**src/rtl/despacho_pkg.sv**
```systemverilog
// Shared encodings and default sizing for the order-dispatch controller.
package despacho_pkg;

  localparam int DEF_PRODUCTS        = 4;
  localparam int DEF_DEPTH           = 4;
  localparam int DEF_DISPENSE_CYCLES = 8;

  typedef enum logic [1:0] {
    E_IDLE    = 2'd0,
    E_SELECT  = 2'd1,
    E_CONFIRM = 2'd2
  } entry_state_t;

  typedef enum logic [1:0] {
    D_IDLE     = 2'd0,
    D_DISPENSE = 2'd1,
    D_DONE     = 2'd2
  } deliv_state_t;

  // Modular step of a product code in the range 0..n-1, up or down.
  function automatic int unsigned wrap_step(input int unsigned code,
                                            input int unsigned n,
                                            input logic        down);
    int unsigned r;
    if (down) begin
      r = (code == 32'd0) ? (n - 32'd1) : (code - 32'd1);
    end else begin
      r = ((code + 32'd1) >= n) ? 32'd0 : (code + 32'd1);
    end
    return r;
  endfunction

endpackage

```
**src/rtl/cola_pedidos.sv**
```systemverilog
// Order FIFO: first-word fall-through head, push refused while full.
module cola_pedidos #(
  parameter  int DEPTH = 4,
  parameter  int W     = 2,
  localparam int AW    = (DEPTH > 1) ? $clog2(DEPTH) : 1,
  localparam int QW    = $clog2(DEPTH) + 1
)(
  input  logic          clk,
  input  logic          reset,
  input  logic          push,
  input  logic          pop,
  input  logic [W-1:0]  din,
  output logic [W-1:0]  dout,
  output logic [QW-1:0] count,
  output logic          full
);

  logic [W-1:0]  mem_r [DEPTH];
  logic [AW-1:0] wr_ptr_r;
  logic [AW-1:0] rd_ptr_r;
  logic [AW-1:0] wr_ptr_next_s;
  logic [AW-1:0] rd_ptr_next_s;
  logic [QW-1:0] count_r;
  logic          push_ok_s;
  logic          pop_ok_s;

  // Qualify requests and compute wrapped pointer increments.
  always_comb begin
    push_ok_s     = push && (count_r != QW'(DEPTH));
    pop_ok_s      = pop && (count_r != {QW{1'b0}});
    wr_ptr_next_s = (wr_ptr_r == AW'(DEPTH - 1)) ? {AW{1'b0}} : (wr_ptr_r + AW'(1));
    rd_ptr_next_s = (rd_ptr_r == AW'(DEPTH - 1)) ? {AW{1'b0}} : (rd_ptr_r + AW'(1));
  end

  // Storage array; contents are don't-care until written.
  always_ff @(posedge clk) begin
    if (push_ok_s) begin
      mem_r[wr_ptr_r] <= din;
    end
  end

  // Pointers and occupancy.
  always_ff @(posedge clk) begin
    if (reset) begin
      wr_ptr_r <= {AW{1'b0}};
      rd_ptr_r <= {AW{1'b0}};
      count_r  <= {QW{1'b0}};
    end else begin
      if (push_ok_s) begin
        wr_ptr_r <= wr_ptr_next_s;
      end
      if (pop_ok_s) begin
        rd_ptr_r <= rd_ptr_next_s;
      end
      case ({push_ok_s, pop_ok_s})
        2'b10:   count_r <= count_r + QW'(1);
        2'b01:   count_r <= count_r - QW'(1);
        default: count_r <= count_r;
      endcase
    end
  end

  assign dout  = mem_r[rd_ptr_r];
  assign count = count_r;
  assign full  = (count_r == QW'(DEPTH));

endmodule

```
**src/rtl/despacho_ctrl.sv**
```systemverilog
// Vending-style order controller: button-driven order entry feeding a FIFO,
// drained by a fixed-duration dispense sequencer.
module despacho_ctrl
  import despacho_pkg::*;
#(
  parameter  int PRODUCTS        = DEF_PRODUCTS,
  parameter  int DEPTH           = DEF_DEPTH,
  parameter  int DISPENSE_CYCLES = DEF_DISPENSE_CYCLES,
  localparam int SW              = (PRODUCTS > 1) ? $clog2(PRODUCTS) : 1,
  localparam int QW              = $clog2(DEPTH) + 1
)(
  input  logic          clk,
  input  logic          reset,
  input  logic          btn_next,
  input  logic          btn_back,
  input  logic          btn_ok,
  input  logic          btn_cancel,
  output logic [SW-1:0] sel_product,
  output logic [1:0]    entry_state,
  output logic [QW-1:0] queue_count,
  output logic          queue_full,
  output logic          dispense_active,
  output logic [SW-1:0] dispense_product,
  output logic          order_done,
  output logic          reject
);

  localparam int CW = (DISPENSE_CYCLES > 1) ? $clog2(DISPENSE_CYCLES) : 1;

  logic [3:0]    btn_s;
  logic [3:0]    btn_prev_r;
  logic [3:0]    ev_s;
  logic          act_next_s;
  logic          act_back_s;
  logic          act_ok_s;
  logic          act_cancel_s;

  entry_state_t  e_state_r;
  entry_state_t  e_state_next_s;
  logic [SW-1:0] sel_r;
  logic [SW-1:0] sel_next_s;
  logic          push_s;
  logic          reject_s;
  logic          reject_r;

  deliv_state_t  d_state_r;
  deliv_state_t  d_state_next_s;
  logic [CW-1:0] d_cnt_r;
  logic [CW-1:0] d_cnt_next_s;
  logic          pop_s;
  logic [SW-1:0] disp_prod_r;
  logic          disp_active_r;
  logic          order_done_r;

  logic [SW-1:0] fifo_dout_s;
  logic [QW-1:0] fifo_count_s;
  logic          fifo_full_s;

  assign btn_s = {btn_cancel, btn_ok, btn_back, btn_next};

  // Previous button levels; reset high so a button held through reset is not an event.
  always_ff @(posedge clk) begin
    if (reset) begin
      btn_prev_r <= 4'b1111;
    end else begin
      btn_prev_r <= btn_s;
    end
  end

  // Rising-edge events reduced to a single action: cancel > ok > back > next.
  always_comb begin
    ev_s         = btn_s & ~btn_prev_r;
    act_cancel_s = ev_s[3];
    act_ok_s     = ev_s[2] & ~ev_s[3];
    act_back_s   = ev_s[1] & ~(|ev_s[3:2]);
    act_next_s   = ev_s[0] & ~(|ev_s[3:1]);
  end

  // Entry FSM state and highlighted product register.
  always_ff @(posedge clk) begin
    if (reset) begin
      e_state_r <= E_IDLE;
      sel_r     <= {SW{1'b0}};
      reject_r  <= 1'b0;
    end else begin
      e_state_r <= e_state_next_s;
      sel_r     <= sel_next_s;
      reject_r  <= reject_s;
    end
  end

  // Entry FSM next state and next highlighted product.
  always_comb begin
    e_state_next_s = e_state_r;
    sel_next_s     = sel_r;
    case (e_state_r)
      E_IDLE: begin
        if (act_next_s) begin
          e_state_next_s = E_SELECT;
          sel_next_s     = {SW{1'b0}};
        end else begin
          e_state_next_s = E_IDLE;
        end
      end
      E_SELECT: begin
        if (act_cancel_s) begin
          e_state_next_s = E_IDLE;
        end else if (act_ok_s) begin
          e_state_next_s = E_CONFIRM;
        end else if (act_back_s) begin
          sel_next_s = SW'(wrap_step(32'(sel_r), PRODUCTS, 1'b1));
        end else if (act_next_s) begin
          sel_next_s = SW'(wrap_step(32'(sel_r), PRODUCTS, 1'b0));
        end else begin
          e_state_next_s = E_SELECT;
        end
      end
      E_CONFIRM: begin
        if (act_cancel_s || act_back_s) begin
          e_state_next_s = E_SELECT;
        end else if (act_ok_s && !fifo_full_s) begin
          e_state_next_s = E_IDLE;
        end else begin
          e_state_next_s = E_CONFIRM;
        end
      end
      default: begin
        e_state_next_s = E_IDLE;
        sel_next_s     = {SW{1'b0}};
      end
    endcase
  end

  // Entry FSM outputs: queue push on confirmed ok, reject when the queue is full.
  always_comb begin
    push_s   = 1'b0;
    reject_s = 1'b0;
    if ((e_state_r == E_CONFIRM) && act_ok_s) begin
      push_s   = ~fifo_full_s;
      reject_s = fifo_full_s;
    end else begin
      push_s   = 1'b0;
      reject_s = 1'b0;
    end
  end

  cola_pedidos #(
    .DEPTH (DEPTH),
    .W     (SW)
  ) u_cola (
    .clk   (clk),
    .reset (reset),
    .push  (push_s),
    .pop   (pop_s),
    .din   (sel_r),
    .dout  (fifo_dout_s),
    .count (fifo_count_s),
    .full  (fifo_full_s)
  );

  // Delivery FSM state, dispense timer and registered status outputs.
  always_ff @(posedge clk) begin
    if (reset) begin
      d_state_r     <= D_IDLE;
      d_cnt_r       <= {CW{1'b0}};
      disp_prod_r   <= {SW{1'b0}};
      disp_active_r <= 1'b0;
      order_done_r  <= 1'b0;
    end else begin
      d_state_r     <= d_state_next_s;
      d_cnt_r       <= d_cnt_next_s;
      disp_active_r <= (d_state_next_s == D_DISPENSE);
      order_done_r  <= (d_state_next_s == D_DONE);
      if (pop_s) begin
        disp_prod_r <= fifo_dout_s;
      end else begin
        disp_prod_r <= disp_prod_r;
      end
    end
  end

  // Delivery FSM next state; timer counts 0..DISPENSE_CYCLES-1 while dispensing.
  always_comb begin
    d_state_next_s = d_state_r;
    d_cnt_next_s   = d_cnt_r;
    case (d_state_r)
      D_IDLE: begin
        if (fifo_count_s != {QW{1'b0}}) begin
          d_state_next_s = D_DISPENSE;
          d_cnt_next_s   = {CW{1'b0}};
        end else begin
          d_state_next_s = D_IDLE;
        end
      end
      D_DISPENSE: begin
        if (d_cnt_r == CW'(DISPENSE_CYCLES - 1)) begin
          d_state_next_s = D_DONE;
          d_cnt_next_s   = {CW{1'b0}};
        end else begin
          d_cnt_next_s = d_cnt_r + CW'(1);
        end
      end
      D_DONE: begin
        d_state_next_s = D_IDLE;
      end
      default: begin
        d_state_next_s = D_IDLE;
        d_cnt_next_s   = {CW{1'b0}};
      end
    endcase
  end

  // Delivery FSM output: take the queue head when idle and an order is waiting.
  always_comb begin
    if ((d_state_r == D_IDLE) && (fifo_count_s != {QW{1'b0}})) begin
      pop_s = 1'b1;
    end else begin
      pop_s = 1'b0;
    end
  end

  assign sel_product      = sel_r;
  assign entry_state      = e_state_r;
  assign queue_count      = fifo_count_s;
  assign queue_full       = fifo_full_s;
  assign dispense_active  = disp_active_r;
  assign dispense_product = disp_prod_r;
  assign order_done       = order_done_r;
  assign reject           = reject_r;

endmodule

```
**config.mk**
```make
export PLATFORM = asap7
export DESIGN_NAME = despacho_ctrl
export DESIGN_NICKNAME = d
export VERILOG_FILES = /design/src/rtl/despacho_pkg.sv /design/src/rtl/cola_pedidos.sv /design/src/rtl/despacho_ctrl.sv
export SDC_FILE = /design/constraint.sdc
export NUM_CORES = 1
export LEC_CHECK = 0
export BUFFER_PORTS_ARGS = -buffer_cell BUFx2_ASAP7_75t_R
export CAP_MARGIN = 20
export CORE_MARGIN = 1
export CORE_UTILIZATION = 40
export CORNER = BC
export DETAILED_ROUTE_END_ITERATION = 8
export SLEW_MARGIN = 20
export SYNTH_ARGS = -nofsm -noshare
export SYNTH_HDL_FRONTEND = slang
export SYNTH_SLANG_ARGS = --single-unit
```
**constraint.sdc**
```tcl
# times in ps, capacitances in fF
create_clock -name clk -period 240 [get_ports clk]
set_clock_uncertainty 15 [all_clocks]
set_input_delay 36 -clock clk [delete_from_list [all_inputs] [get_ports clk]]
set_output_delay 36 -clock clk [all_outputs]
set_load 1 [all_outputs]
```
Yosys cells after proc, flatten, opt, wreduce, memory -nomap -nowiden
Memory sizes are Yosys's and may differ from the RTL's. A register that Yosys moved wholly into a read port is not among the register bits.
Index checks and enable logic that the tools add are counted.
{ "classes": {"add_sub_neg": 7, "magnitude_cmp": 1, "eq_ne": 20, "muxes": 29, "n_bitwise": 12, "reduce_logical": 18} }
{ "ops": {"columns": ["cell", "count"], "rows": [
  ["2-bit two-way mux", 16],
  ["2-bit equality test (second input constant)", 6],
  ["2-bit one-hot mux with 3 select lines", 2],
  ["3-bit one-hot mux with 3 select lines", 1],
  ["2-bit by 1-bit equality test with 1-bit output (second input constant)", 4],
  ["4-bit != test (second input constant)", 2],
  ["1-bit inverter", 7],
  ["3-bit by 1-bit adder with 3-bit output (second input constant)", 2],
  ["3-bit equality test (second input constant)", 2],
  ["2-bit zero test", 3],
  ["1-bit two-way mux", 6],
  ["3-bit two-way mux", 2],
  ["2-bit != test (second input constant)", 3],
  ["3-bit != test (second input constant)", 2],
  ["3-bit one-hot mux with 2 select lines", 1],
  ["1-bit logical AND", 5],
  ["5-bit AND reduction", 1],
  ["2-bit by 1-bit adder with 2-bit output (second input constant)", 2],
  ["4-bit AND", 1],
  ["4-bit inverter", 1],
  ["2-bit one-hot mux with 2 select lines", 1],
  ["2-bit AND reduction", 2],
  ["2-bit OR reduction", 2],
  ["2-bit by 1-bit adder with 3-bit output (second input constant)", 1],
  ["other kinds (10)", 12]
]} }
{ "word_totals": {"register_bits": 23, "ramBits": 8, "input_bits": 6, "out_inout_bits": 13, "elab_cells": 99, "n_memories": 1} }
{ "memory_table": {"columns": ["name", "depth", "width", "read_ports", "rd_clocked_by_memory_dff", "write_ports", "line", "rtl"], "rows": [
  ["u_cola.mem_r", 4, 2, 1, 1, 1, "cola_pedidos.sv:18", "logic [W-1:0] mem_r [DEPTH];"]
]} }

Longest topological paths before layout
Gate-level depths: netlist of the first run.
{ "depth": {"word_depth": 10, "depth_mapped": 6} }

Hierarchy
A second synthesis of the first run with hierarchy kept.
{ "unflattened": {"hier_cells": 190, "area_unflattened_um2": 24.334} }
{ "by_module_without_submodules": {"columns": ["mod", "n_inst", "cells_each", "area_each_um2", "seq_area_each_um2"], "rows": [
  ["cola_pedidos", 1, 97, 12.291, 4.957],
  ["despacho_ctrl", 1, 93, 12.043, 4.666]
]} }

Least setup slack after synthesis of the first run
OpenSTA, ideal clock, no wires.
{ "synth_timing": {"path_type": "register to register", "start": "reg u_cola.count_r[0] (netlist: u_cola.count[0])", "end": "mem u_cola.mem_r[3][1]", "arrival_time_ps": 157.9, "t_required_ps": 209.9, "setup_slack_ps": 52.1, "path_stages_with_launch": 7, "n_path_buf": 1, "period_less_slack_ps": 187.9, "cell_sequence": "DFFHQNx1 > BUFx6f > AND2x4 > AO221x2 > OR4x2 > NAND2x1 > OA21x2"} }
{ "synth_between": {"elab_chain_len": 6, "word_cells_on_any_way": 7} }
{ "synth_rtl": {"columns": ["item", "line", "rtl"], "rows": [
  ["from (decl)", "cola_pedidos.sv:23", "logic [QW-1:0] count_r;"],
  ["from (signal assigned)", "cola_pedidos.sv:47", "count_r <= {QW{1'b0}};"],
  ["from (signal assigned)", "cola_pedidos.sv:56", "2'b10: count_r <= count_r + QW'(1);"],
  ["from (signal assigned)", "cola_pedidos.sv:57", "2'b01: count_r <= count_r - QW'(1);"],
  ["3-bit equality test", "cola_pedidos.sv:65", "assign full = (count_r == QW'(DEPTH));"],
  ["1-bit inverter", "despacho_ctrl.sv:139", "push_s = ~fifo_full_s;"],
  ["1-bit two-way mux", "despacho_ctrl.sv:138", "if ((e_state_r == E_CONFIRM) && act_ok_s) begin"],
  ["1-bit logical AND *", "cola_pedidos.sv:29", "push_ok_s = push && (count_r != QW'(DEPTH));"],
  ["1-bit two-way mux *", "cola_pedidos.sv:37", "if (push_ok_s) begin"],
  ["1-bit two-way mux (not written as such) *", "cola_pedidos.sv:38", "mem_r[wr_ptr_r] <= din;"],
  ["to (decl)", "cola_pedidos.sv:18", null]
]} }
Every way passes the cells marked *; elsewhere a longest branch is shown, timed or not.

Final worst setup path of the first run
Same ends and word-level chain as after synthesis.

==> flow_summary.html, run 1 <==
<table>
<tr><th>Metric</th><th>Value</th></tr>
<tr><th colspan="2">Outcome</th></tr>
<tr><td>Result of the run</td><td>complete, no violations</td></tr>
<tr><th colspan="2">Pwr</th></tr>
<tr><td>LEAKAGE</td><td>16.90 nW</td></tr>
<tr><td>Clock power frac</td><td>25.8%</td></tr>
<tr><td>P per Cell Area</td><td>20,570 nW/um^2</td></tr>
<tr><td>Switching power share of the total</td><td>31.22%</td></tr>
<tr><td>Peak VDD IR</td><td>3.537 mV</td></tr>
<tr><td>Share of power burned in registers</td><td>45.7%</td></tr>
<tr><td>Sw Pwr</td><td>0.1693 mW</td></tr>
<tr><td>Combinational group share of total power</td><td>28.5%</td></tr>
<tr><td>Overall power consumption</td><td>0.5422 mW</td></tr>
<tr><td>Int Power</td><td>0.3729 mW</td></tr>
<tr><th colspan="2">Place</th></tr>
<tr><td>Placer's final routability congestion estimate</td><td>0.5048</td></tr>
<tr><td>Worst-case setup slack after placement</td><td>35.60 ps</td></tr>
<tr><td>HPWL reported at the end of detailed placement</td><td>306.3 um</td></tr>
<tr><td>Area post-placement</td><td>25.28 um^2</td></tr>
<tr><td>Number of buffers inserted by port buffering</td><td>18</td></tr>
<tr><th colspan="2">Timing</th></tr>
<tr><td>Final worst slack</td><td>37.05 ps</td></tr>
<tr><td>Highest clock rate</td><td>4927 MHz</td></tr>
<tr><td>Total negative setup slack</td><td>0 ps</td></tr>
<tr><td>Pins Over Slew Limit</td><td>0</td></tr>
<tr><td># setup viols final</td><td>0</td></tr>
<tr><td>Period minus WS final</td><td>202.9 ps</td></tr>
<tr><td>Unrepaired setup endpoints after global routing</td><td>false</td></tr>
<tr><td>Final hold violations</td><td>0</td></tr>
<tr><td>Tcrit/Tclk final</td><td>84.56%</td></tr>
<tr><td>Measured slew at the worst slew-check pin</td><td>76.95 ps</td></tr>
<tr><td>Max transition margin</td><td>75.95%</td></tr>
<tr><th colspan="2">Route</th></tr>
<tr><td>Final WL</td><td>400 um</td></tr>
<tr><td>M3 WL post-DR</td><td>201 um</td></tr>
<tr><td>Count of vias placed by the detailed router</td><td>1,603</td></tr>
<tr><td>Via density per instance</td><td>6.311</td></tr>
<tr><td>DRC marker count from the first detailed-route iteration</td><td>30</td></tr>
<tr><td>Routed wirelength normalized by instance count</td><td>1.575 um</td></tr>
<tr><td>Number of antenna-violating nets in the routed design</td><td>0</td></tr>
<tr><td>DRC violations left</td><td>0</td></tr>
<tr><td>Detail Route M4 WL</td><td>25 um</td></tr>
<tr><td>Number of search-and-repair iterations in the first detailed-routing pass</td><td>3</td></tr>
<tr><td>M2 layer wirelength in the final routing</td><td>158 um</td></tr>
<tr><th colspan="2">Floorplanning</th></tr>
<tr><td>Core Area</td><td>54.72 um^2</td></tr>
<tr><td>Die height</td><td>9.543 um</td></tr>
<tr><td>Die area</td><td>91.07 um^2</td></tr>
<tr><td>Core Rows</td><td>27</td></tr>
<tr><td>Horizontal extent of the die</td><td>9.543 um</td></tr>
<tr><td>Starting utilization of the core area</td><td>41.59%</td></tr>
<tr><td>IO Pins</td><td>19</td></tr>
<tr><th colspan="2">Final layout</th></tr>
<tr><td>Most frequent cells in the layout</td><td>DFFHQNx1_ASAP7_75t_R (31), BUFx2_ASAP7_75t_R (27), INVx1_ASAP7_75t_R (19)</td></tr>
<tr><td>Most common library cell in the layout ignoring fill and taps</td><td>DFFHQNx1_ASAP7_75t_R</td></tr>
<tr><td>Ratio of cells with drive above 1 in the final layout</td><td>41.00%</td></tr>
<tr><td>Reg area</td><td>9.040 um^2</td></tr>
<tr><td>Number of filler cells placed in the layout</td><td>283</td></tr>
<tr><td>Antenna diode instance count</td><td>0</td></tr>
<tr><td>Layout overhead on the synthesized area</td><td>15.82%</td></tr>
<tr><td>Design Area, Final</td><td>26.36 um^2</td></tr>
<tr><td>Footprint of the multi-input gates</td><td>12.41 um^2</td></tr>
<tr><td>Number of nets in the final layout</td><td>205</td></tr>
<tr><th colspan="2">Clock network</th></tr>
<tr><td>Largest buffer count on any clock path</td><td>2</td></tr>
<tr><td>Max H-tree Level</td><td>2</td></tr>
<tr><td>Num CTS Buffers</td><td>5</td></tr>
<tr><td>Clk sink count</td><td>31</td></tr>
<tr><td>Post-CTS Setup Bufs</td><td>0</td></tr>
<tr><td>Register clock-pin slew on the reported worst setup and hold paths</td><td>23 ps</td></tr>
<tr><td>TritonCTS clock tree</td><td>done</td></tr>
<tr><td>Clock latency on the worst-skew pair</td><td>38 ps</td></tr>
<tr><td>Cell at the root of the clock tree</td><td>BUFx2_ASAP7_75t_R</td></tr>
<tr><th colspan="2">Synthesis</th></tr>
<tr><td>Area of the mapped netlist</td><td>22.76 um^2</td></tr>
<tr><td>Number of storage elements in the synthesis netlist</td><td>31</td></tr>
<tr><td>Top cell type's share of synthesized area</td><td>39.72%</td></tr>
<tr><td>Yosys synthesis warning count</td><td>1</td></tr>
<tr><td>Avg Cell Area, Syn</td><td>0.1308 um^2</td></tr>
<tr><td>Leading cell types by total area after synthesis</td><td>DFFHQNx1_ASAP7_75t_R (40%), NAND2x1_ASAP7_75t_R (6.9%), OA21x2_ASAP7_75t_R (5.4%)</td></tr>
<tr><td>Syn Nets</td><td>180</td></tr>
<tr><td>Post-synth cell types</td><td>32</td></tr>
<tr><td>Proportion of synthesized chip area in sequential cells</td><td>39.72%</td></tr>
<tr><td>Post-synthesis cell count</td><td>174</td></tr>
<tr><td>Cell type with the highest aggregate area in the netlist</td><td>DFFHQNx1_ASAP7_75t_R</td></tr>
<tr><th colspan="2">Global routing</th></tr>
<tr><td>Global-route wire length before repair</td><td>646 um</td></tr>
<tr><td>Leftover overflow at the end of global routing</td><td>0</td></tr>
<tr><td>Maximum number of pins on one net before global-route repair</td><td>16</td></tr>
<tr><td>Number of global-route vias before repair</td><td>1,499</td></tr>
<tr><td>Global Route Usage Sum</td><td>5.703%</td></tr>
<tr><th colspan="2">Critical path</th></tr>
<tr><td>Worst Setup End Kind</td><td>register</td></tr>
<tr><td>Data required time of the worst path</td><td>256 ps</td></tr>
<tr><td>Biggest fanout along the worst timing path</td><td>8</td></tr>
<tr><td>Kind of critical path</td><td>reg2reg</td></tr>
<tr><td>Category of the worst setup path launch point</td><td>register</td></tr>
<tr><td>Arrival time of the worst setup path</td><td>219 ps</td></tr>
<tr><th colspan="2">Job</th></tr>
<tr><td>Max capacitance violation total</td><td>0</td></tr>
<tr><th colspan="2">Min path</th></tr>
<tr><td>Path type of the worst min-delay path</td><td>in2reg</td></tr>
</table>
## stage by stage
| stage | instances | utilization (%) | hold WS (ps) |
|---|---|---|---|
| 2_1_floorplan | 174 | - | 19.71 |
| 3_3_place_gp | 242 | 46.20 | 22.62 |
| 3_5_place_dp | 242 | 46.20 | 23.07 |
| 4_1_cts | 252 | 47.91 | 0.1817 |
| 5_1_grt | 254 | 48.17 | 0.01538 |
| 6_report | 254 | 48.17 | 1.462 |
## synth_stat cells
| cell | n |
|---|---|
| NOR2x1_ASAP7_75t_R | 4 |
| OR4x1_ASAP7_75t_R | 2 |
| OAI21x1_ASAP7_75t_R | 3 |
| AOI211x1_ASAP7_75t_R | 2 |
| OR2x2_ASAP7_75t_R | 8 |
| BUFx6f_ASAP7_75t_R | 1 |
| OR3x4_ASAP7_75t_R | 1 |
| AO211x2_ASAP7_75t_R | 1 |
| INVx2_ASAP7_75t_R | 2 |
| INVx1_ASAP7_75t_R | 19 |
| DFFHQNx1_ASAP7_75t_R | 31 |
| OAI22x1_ASAP7_75t_R | 2 |
| AO21x2_ASAP7_75t_R | 1 |
| NAND2x1_ASAP7_75t_R | 18 |
| AND2x2_ASAP7_75t_R | 10 |
| BUFx2_ASAP7_75t_R | 3 |
| OR3x1_ASAP7_75t_R | 5 |
| XNOR2x2_ASAP7_75t_R | 3 |
| AO22x1_ASAP7_75t_R | 1 |
| AND5x1_ASAP7_75t_R | 1 |
| OR5x1_ASAP7_75t_R | 2 |
| AO221x2_ASAP7_75t_R | 1 |
| OA21x2_ASAP7_75t_R | 12 |
| AOI22x1_ASAP7_75t_R | 2 |
| AOI21x1_ASAP7_75t_R | 8 |
| OA211x2_ASAP7_75t_R | 9 |
| AO21x1_ASAP7_75t_R | 2 |
| OR4x2_ASAP7_75t_R | 3 |
| AND4x1_ASAP7_75t_R | 6 |
| AO32x1_ASAP7_75t_R | 1 |
| AND2x4_ASAP7_75t_R | 1 |
| AND3x1_ASAP7_75t_R | 9 |
## metal layers
metal  vias to the layer above  part of all wire (%)  track usage, %
M7                           -                     0               0
M6                           0                     0               0
M4                          18                   6.3           2.251
M1                         658                     -               -
M3                          59                    50           11.26
M2                         868                    40           11.73
M5                           0                   3.8           2.591
## power by group through the flow
stage,Combinational (mW),Clock (mW),Sequential [mW]
4_1_cts,0.155,0.141,0.248
6_report,0.155,0.140,0.248
5_1_grt,0.161,0.146,0.250
3_3_place_gp,0.152,0,0.256
3_5_place_dp,0.154,0,0.256
2_1_floorplan,0.138,0,0.250
## layout make-up
class | count | share of cell area, %
clock inverters | 1 | 0.2765
inverters | 21 | 3.595
clock buffers | 7 | 2.710
well taps | 54 | 5.973
multi-input cells | 118 | 47.07
flip-flops and latches | 31 | 34.29
repair buffers | 22 | 6.084
## sequential cells by signal (all words and copies together), names as in the netlist, 2 cells and up
name,cells
u_cola.rd_ptr_r,2
sel_product,2
d_cnt_r,3
entry_state,2
dispense_product,2
u_cola.count,3
u_cola.wr_ptr_r,2
btn_prev_r,4
u_cola.mem_r,8
## worst paths after layout
path | from | end | slack (ps) | depth (start not counted)
min reg2reg | u_cola.mem_r[1][0]$_DFFE_PP_ | u_cola.mem_r[1][0]$_DFFE_PP_ | 23 | 1
max reg2reg | u_cola.count[0]$_SDFFE_PP0P_ | u_cola.mem_r[3][1]$_DFFE_PP_ | 37 | 5
max | u_cola.count[0]$_SDFFE_PP0P_ | u_cola.mem_r[3][1]$_DFFE_PP_ | 37 | 5
min | reset | u_cola.wr_ptr_r[0]$_SDFFE_PP0P_ | 1 | 2
## worst max-delay path, cell delays in order (launching register included)
cell and delay [ps]:
DFFHQNx1_ASAP7_75t_R 60, AND2x4_ASAP7_75t_R 25, AO221x2_ASAP7_75t_R 29, OR4x2_ASAP7_75t_R 40, NAND2x1_ASAP7_75t_R 11, OA21x2_ASAP7_75t_R 17
## cell families after synthesis
group	count (synthesis)	synth area share (%)
compound gates	45	23.77
xor+xnor	3	2.114
buf+inv	25	5.766
flops	31	39.72
simple gates	70	28.64
## repair_timing
item,4_1_cts,5_1_grt
hold buffers,2,2
resized for setup,0,0
hold endpoints to repair,2,2
Note: power is estimated with default switching activity, not from simulation.
==> run 2: changes to the inputs <==
--- a/config.mk
+++ b/config.mk
@@ -5,6 +5,7 @@
 export SDC_FILE = /design/constraint.sdc
 export NUM_CORES = 1
 export LEC_CHECK = 0
+export ABC_AREA = 1
 export BUFFER_PORTS_ARGS = -buffer_cell BUFx2_ASAP7_75t_R
 export CAP_MARGIN = 20
 export CORE_MARGIN = 1
==> constraint.sdc (replaced) <==
# times in ps, capacitances in fF
create_clock -name clk -period 210 [get_ports clk]
set_clock_uncertainty 15 [all_clocks]
set_input_delay 31.5 -clock clk [delete_from_list [all_inputs] [get_ports clk]]
set_output_delay 31.5 -clock clk [all_outputs]
set_load 1 [all_outputs]
==> flow_summary.html, run 2 <==
<table>
<tr><th>Metric</th><th>Value</th></tr>
<tr><th colspan="2">Timing</th></tr>
<tr><td>Worst hold slack</td><td>5.249 ps (+3.787 ps)</td></tr>
<tr><td># setup viols final</td><td>0 (unchanged)</td></tr>
<tr><td>Tcrit/Tclk final</td><td>91.70% (+7.1 points)</td></tr>
<tr><td>Period minus WS final</td><td>192.6 ps (-10.39 ps)</td></tr>
<tr><td>Measured slew at the worst slew-check pin</td><td>96.57 ps (+19.62 ps)</td></tr>
<tr><td>Max transition margin</td><td>69.82% (-6.1 points)</td></tr>
<tr><td>Highest clock rate</td><td>5193 MHz (+5.4%)</td></tr>
<tr><td>Total negative setup slack</td><td>0 ps (unchanged)</td></tr>
<tr><td>Pins Over Slew Limit</td><td>0 (unchanged)</td></tr>
<tr><td>Unrepaired setup endpoints after global routing</td><td>false</td></tr>
<tr><td>Final hold violations</td><td>0 (unchanged)</td></tr>
<tr><th colspan="2">Pwr</th></tr>
<tr><td>Switching power share of the total</td><td>34.71% (+3.5 points)</td></tr>
<tr><td>Combinational group share of total power</td><td>34.5% (+6.0 points)</td></tr>
<tr><td>P per Cell Area</td><td>24,340 nW/um^2 (+18%)</td></tr>
<tr><td>Peak VDD IR</td><td>4.391 mV (+24%)</td></tr>
<tr><td>Sw Pwr</td><td>0.2281 mW (+35%)</td></tr>
<tr><td>Int Power</td><td>0.4290 mW (+15%)</td></tr>
<tr><td>Clock power frac</td><td>20.8% (-5.0 points)</td></tr>
<tr><td>Share of power burned in registers</td><td>44.6% (-1.1 points)</td></tr>
<tr><td>LEAKAGE</td><td>16.92 nW (+0.12%)</td></tr>
<tr><th colspan="2">Synthesis</th></tr>
<tr><td>Number of storage elements in the synthesis netlist</td><td>31 (unchanged)</td></tr>
<tr><td>Area of the mapped netlist</td><td>22.95 um^2 (+0.83%)</td></tr>
<tr><td>Proportion of synthesized chip area in sequential cells</td><td>39.39% (-0.33 points)</td></tr>
<tr><td>Post-synth cell types</td><td>27 (-16%)</td></tr>
<tr><td>Leading cell types by total area after synthesis</td><td>DFFHQNx1_ASAP7_75t_R (39%), NAND2x1_ASAP7_75t_R (8.0%), NOR2x1_ASAP7_75t_R (6.1%)</td></tr>
<tr><td>Fraction of synthesis flops using an asynchronous set or reset pin</td><td>0% (unchanged)</td></tr>
<tr><td>Syn Nets</td><td>185 (+2.8%)</td></tr>
<tr><td>Yosys synthesis warning count</td><td>1 (unchanged)</td></tr>
<tr><td>Top cell type's share of synthesized area</td><td>39.39% (-0.33 points)</td></tr>
<tr><td>Post-synthesis cell count</td><td>179 (+2.9%)</td></tr>
<tr><td>Most repeated cell in the gate-level netlist after synthesis</td><td>DFFHQNx1_ASAP7_75t_R</td></tr>
<tr><td>Dominant synthesized flop cell</td><td>DFFHQNx1_ASAP7_75t_R</td></tr>
<tr><td>Cell type with the highest aggregate area in the netlist</td><td>DFFHQNx1_ASAP7_75t_R</td></tr>
<tr><td>Top cells by count, synth</td><td>DFFHQNx1_ASAP7_75t_R (31), INVx1_ASAP7_75t_R (24), NAND2x1_ASAP7_75t_R (21), NOR2x1_ASAP7_75t_R (16), OAI21x1_ASAP7_75t_R (12)</td></tr>
<tr><td>Avg Cell Area, Syn</td><td>0.1282 um^2 (-2.0%)</td></tr>
<tr><th colspan="2">Route</th></tr>
<tr><td>Number of search-and-repair iterations in the first detailed-routing pass</td><td>2 (-1)</td></tr>
<tr><td>Uppermost routed layer</td><td>M5</td></tr>
<tr><td>M2 layer wirelength in the final routing</td><td>136 um (-14%)</td></tr>
<tr><td>DRC violations left</td><td>0 (unchanged)</td></tr>
<tr><td>DRC marker count from the first detailed-route iteration</td><td>21 (-30%)</td></tr>
<tr><td>Routed wirelength normalized by instance count</td><td>1.291 um (-18%)</td></tr>
<tr><td>Final WL</td><td>342 um (-14%)</td></tr>
<tr><td>M3 WL post-DR</td><td>167 um (-17%)</td></tr>
<tr><td>Via density per instance</td><td>5.638 (-11%)</td></tr>
<tr><td>Count of vias placed by the detailed router</td><td>1,494 (-6.8%)</td></tr>
<tr><td>Number of antenna-violating nets in the routed design</td><td>0 (unchanged)</td></tr>
<tr><td>Detail Route M4 WL</td><td>25 um (unchanged)</td></tr>
<tr><th colspan="2">Floorplanning</th></tr>
<tr><td>IO Pins</td><td>19 (unchanged)</td></tr>
<tr><td>Core Rows</td><td>27 (unchanged)</td></tr>
<tr><td>Die height</td><td>9.574 um (+0.32%)</td></tr>
<tr><td>Starting utilization of the core area</td><td>41.94% (+0.35 points)</td></tr>
<tr><td>Horizontal extent of the die</td><td>9.574 um (+0.32%)</td></tr>
<tr><td>Core Area</td><td>54.72 um^2 (unchanged)</td></tr>
<tr><td>Die area</td><td>91.66 um^2 (+0.65%)</td></tr>
<tr><th colspan="2">Outcome</th></tr>
<tr><td>Result of the run</td><td>complete, no violations</td></tr>
<tr><th colspan="2">Critical path</th></tr>
<tr><td>Kind of critical path</td><td>reg2reg</td></tr>
<tr><td>Category of the worst setup path launch point</td><td>register</td></tr>
<tr><td>Arrival time of the worst setup path</td><td>207 ps (-12 ps)</td></tr>
<tr><td>Data required time of the worst path</td><td>225 ps (-31 ps)</td></tr>
<tr><td>Biggest fanout along the worst timing path</td><td>6 (-2)</td></tr>
<tr><td>Worst Setup End Kind</td><td>register</td></tr>
<tr><th colspan="2">Clock network</th></tr>
<tr><td>Num CTS Buffers</td><td>5 (unchanged)</td></tr>
<tr><td>Post-CTS Setup Bufs</td><td>0 (unchanged)</td></tr>
<tr><td>Max H-tree Level</td><td>2 (unchanged)</td></tr>
<tr><td>Clock latency on the worst-skew pair</td><td>36 ps (about the same)</td></tr>
<tr><td>Clk sink count</td><td>31 (unchanged)</td></tr>
<tr><td>Largest buffer count on any clock path</td><td>2 (unchanged)</td></tr>
<tr><td>Register clock-pin slew on the reported worst setup and hold paths</td><td>22 ps (-2 ps)</td></tr>
<tr><td>TritonCTS clock tree</td><td>done</td></tr>
<tr><td>Cell at the root of the clock tree</td><td>BUFx2_ASAP7_75t_R</td></tr>
<tr><td>Quantity of gates resized following cts</td><td>0 (unchanged)</td></tr>
<tr><td>Hold buffer count at cts</td><td>5 (+3)</td></tr>
<tr><th colspan="2">Final layout</th></tr>
<tr><td>Number of nets in the final layout</td><td>216 (+5.4%)</td></tr>
<tr><td>Final instance count without filler cells</td><td>265 (+4.3%)</td></tr>
<tr><td>Antenna diode instance count</td><td>0 (unchanged)</td></tr>
<tr><td>Most frequent cells in the layout</td><td>DFFHQNx1_ASAP7_75t_R (31), BUFx2_ASAP7_75t_R (29), INVx1_ASAP7_75t_R (24)</td></tr>
<tr><td>Ratio of cells with drive above 1 in the final layout</td><td>36.02% (-5.0 points)</td></tr>
<tr><td>Number of filler cells placed in the layout</td><td>287 (+1.4%)</td></tr>
<tr><td>Most common library cell in the layout ignoring fill and taps</td><td>DFFHQNx1_ASAP7_75t_R</td></tr>
<tr><td>Layout overhead on the synthesized area</td><td>17.66%</td></tr>
<tr><td>Largest register FFs</td><td>8 (unchanged)</td></tr>
<tr><td>Design Area, Final</td><td>27.00 um^2 (+2.4%)</td></tr>
<tr><td>Register with the highest flop count</td><td>u_cola.mem_r</td></tr>
<tr><td>Largest regs</td><td>u_cola.mem_r: 8 flops, btn_prev_r: 4 flops</td></tr>
<tr><th colspan="2">Global routing</th></tr>
<tr><td>Maximum number of pins on one net before global-route repair</td><td>16 (unchanged)</td></tr>
<tr><td>Global-route wire length before repair</td><td>591 um (-8.5%)</td></tr>
<tr><td>Number of global-route vias before repair</td><td>1,468 (-2.1%)</td></tr>
<tr><td>Global Route Usage Sum</td><td>5.157% (-0.55 points)</td></tr>
<tr><td>Leftover overflow at the end of global routing</td><td>0 (unchanged)</td></tr>
<tr><th colspan="2">Place</th></tr>
<tr><td>Placer's final routability congestion estimate</td><td>0.5387 (+6.7%)</td></tr>
<tr><td>Placed Instances</td><td>252 (+4.1%)</td></tr>
<tr><td>HPWL reported at the end of detailed placement</td><td>277.9 um (-9.3%)</td></tr>
<tr><td>Number of buffers inserted by port buffering</td><td>18 (unchanged)</td></tr>
<tr><td>Area post-placement</td><td>25.97 um^2 (+2.7%)</td></tr>
<tr><th colspan="2">Job</th></tr>
<tr><td>Max capacitance violation total</td><td>0 (unchanged)</td></tr>
<tr><th colspan="2">Min path</th></tr>
<tr><td>Path type of the worst min-delay path</td><td>in2reg</td></tr>
</table>
## run 2: cell types whose count changed in the layout (fill, tap and decap cells not counted), sizes merged, moves of 5 or more
| cell | delta |
|---|---|
| NAND2 | +10 |
| OR3 | -6 |
| OA21 | -6 |
| OA211 | -7 |
| BUF | +6 |
| OAI21 | +9 |
| AND4 | -5 |
| INV | +5 |
| AO21 | +11 |
| NOR2 | +16 |
## run 2: critical path, stage by stage (launching register included)
cell,delay [ps]
DFFHQNx1_ASAP7_75t_R,56
NAND2x2_ASAP7_75t_R,14
NOR2x2_ASAP7_75t_R,15
NOR3x2_ASAP7_75t_R,22
NAND2x2_ASAP7_75t_R,23
NOR2x2_ASAP7_75t_R,15
NOR2x1_ASAP7_75t_R,10
AO21x2_ASAP7_75t_R,13
## run 2: metal layers
metal  up-vias  global-route usage (%)
M2         786                   10.31
M7           -                       0
M3          54                   10.07
M4          20                   2.802
M6           0                       0
M1         634                       -
M5           0                   2.063
## run 2: path summary, 6_finish.rpt
path / startpoint / end / cells past startpoint / slack (ps)
worst min register to register: u_cola.mem_r[2][0]$_DFFE_PP_ / u_cola.mem_r[2][0]$_DFFE_PP_ / 1 / 21
worst max-delay path: u_cola.count[1]$_SDFFE_PP0P_ / u_cola.mem_r[3][0]$_DFFE_PP_ / 7 / 17
worst min-delay path: btn_next / btn_prev_r[0]$_SDFF_PP1_ / 3 / 5
worst max register to register: u_cola.count[1]$_SDFFE_PP0P_ / u_cola.mem_r[3][0]$_DFFE_PP_ / 7 / 17
## run 2: kinds of logic after synthesis
kind of cell	after synthesis	share of synthesized area (%)
AOI/OAI and AO/OA	46	21.73
and+or+nand+nor	70	31.13
buffers and inverters	30	6.353
xor gates and xnor gates	2	1.398
DFF	31	39.39
## run 2: metrics by stage
stage / util, % / setup WS (ps) / power, mW
2_1_floorplan: - / 17.28 / 0.4848
3_3_place_gp: 47.46 / 17.68 / 0.5253
3_5_place_dp: 47.46 / 14.35 / 0.5291
4_1_cts: 49.35 / 16.83 / 0.6613
5_1_grt: 49.35 / 8.901 / 0.6781
6_report: 49.35 / 17.44 / 0.6571
## run 2: layout make-up
cell class | instances | area [um^2] | area share [%]
tap | 54 | 1.575 | 5.832
sequential | 31 | 9.040 | 33.48
clock buffer | 8 | 0.6707 | 2.484
inverter | 27 | 1.239 | 4.590
multi-input combinational | 118 | 12.45 | 46.11
timing repair buffer | 27 | 2.027 | 7.505
## run 2: power by group through the flow
stage	Combinational (mW)	Sequential, mW	Clock, mW
after floorplan	0.185	0.300	0
after CTS	0.229	0.294	0.139
after global routing	0.238	0.295	0.146
after global placement	0.223	0.302	0
final	0.227	0.293	0.137
after detailed placement	0.226	0.303	0
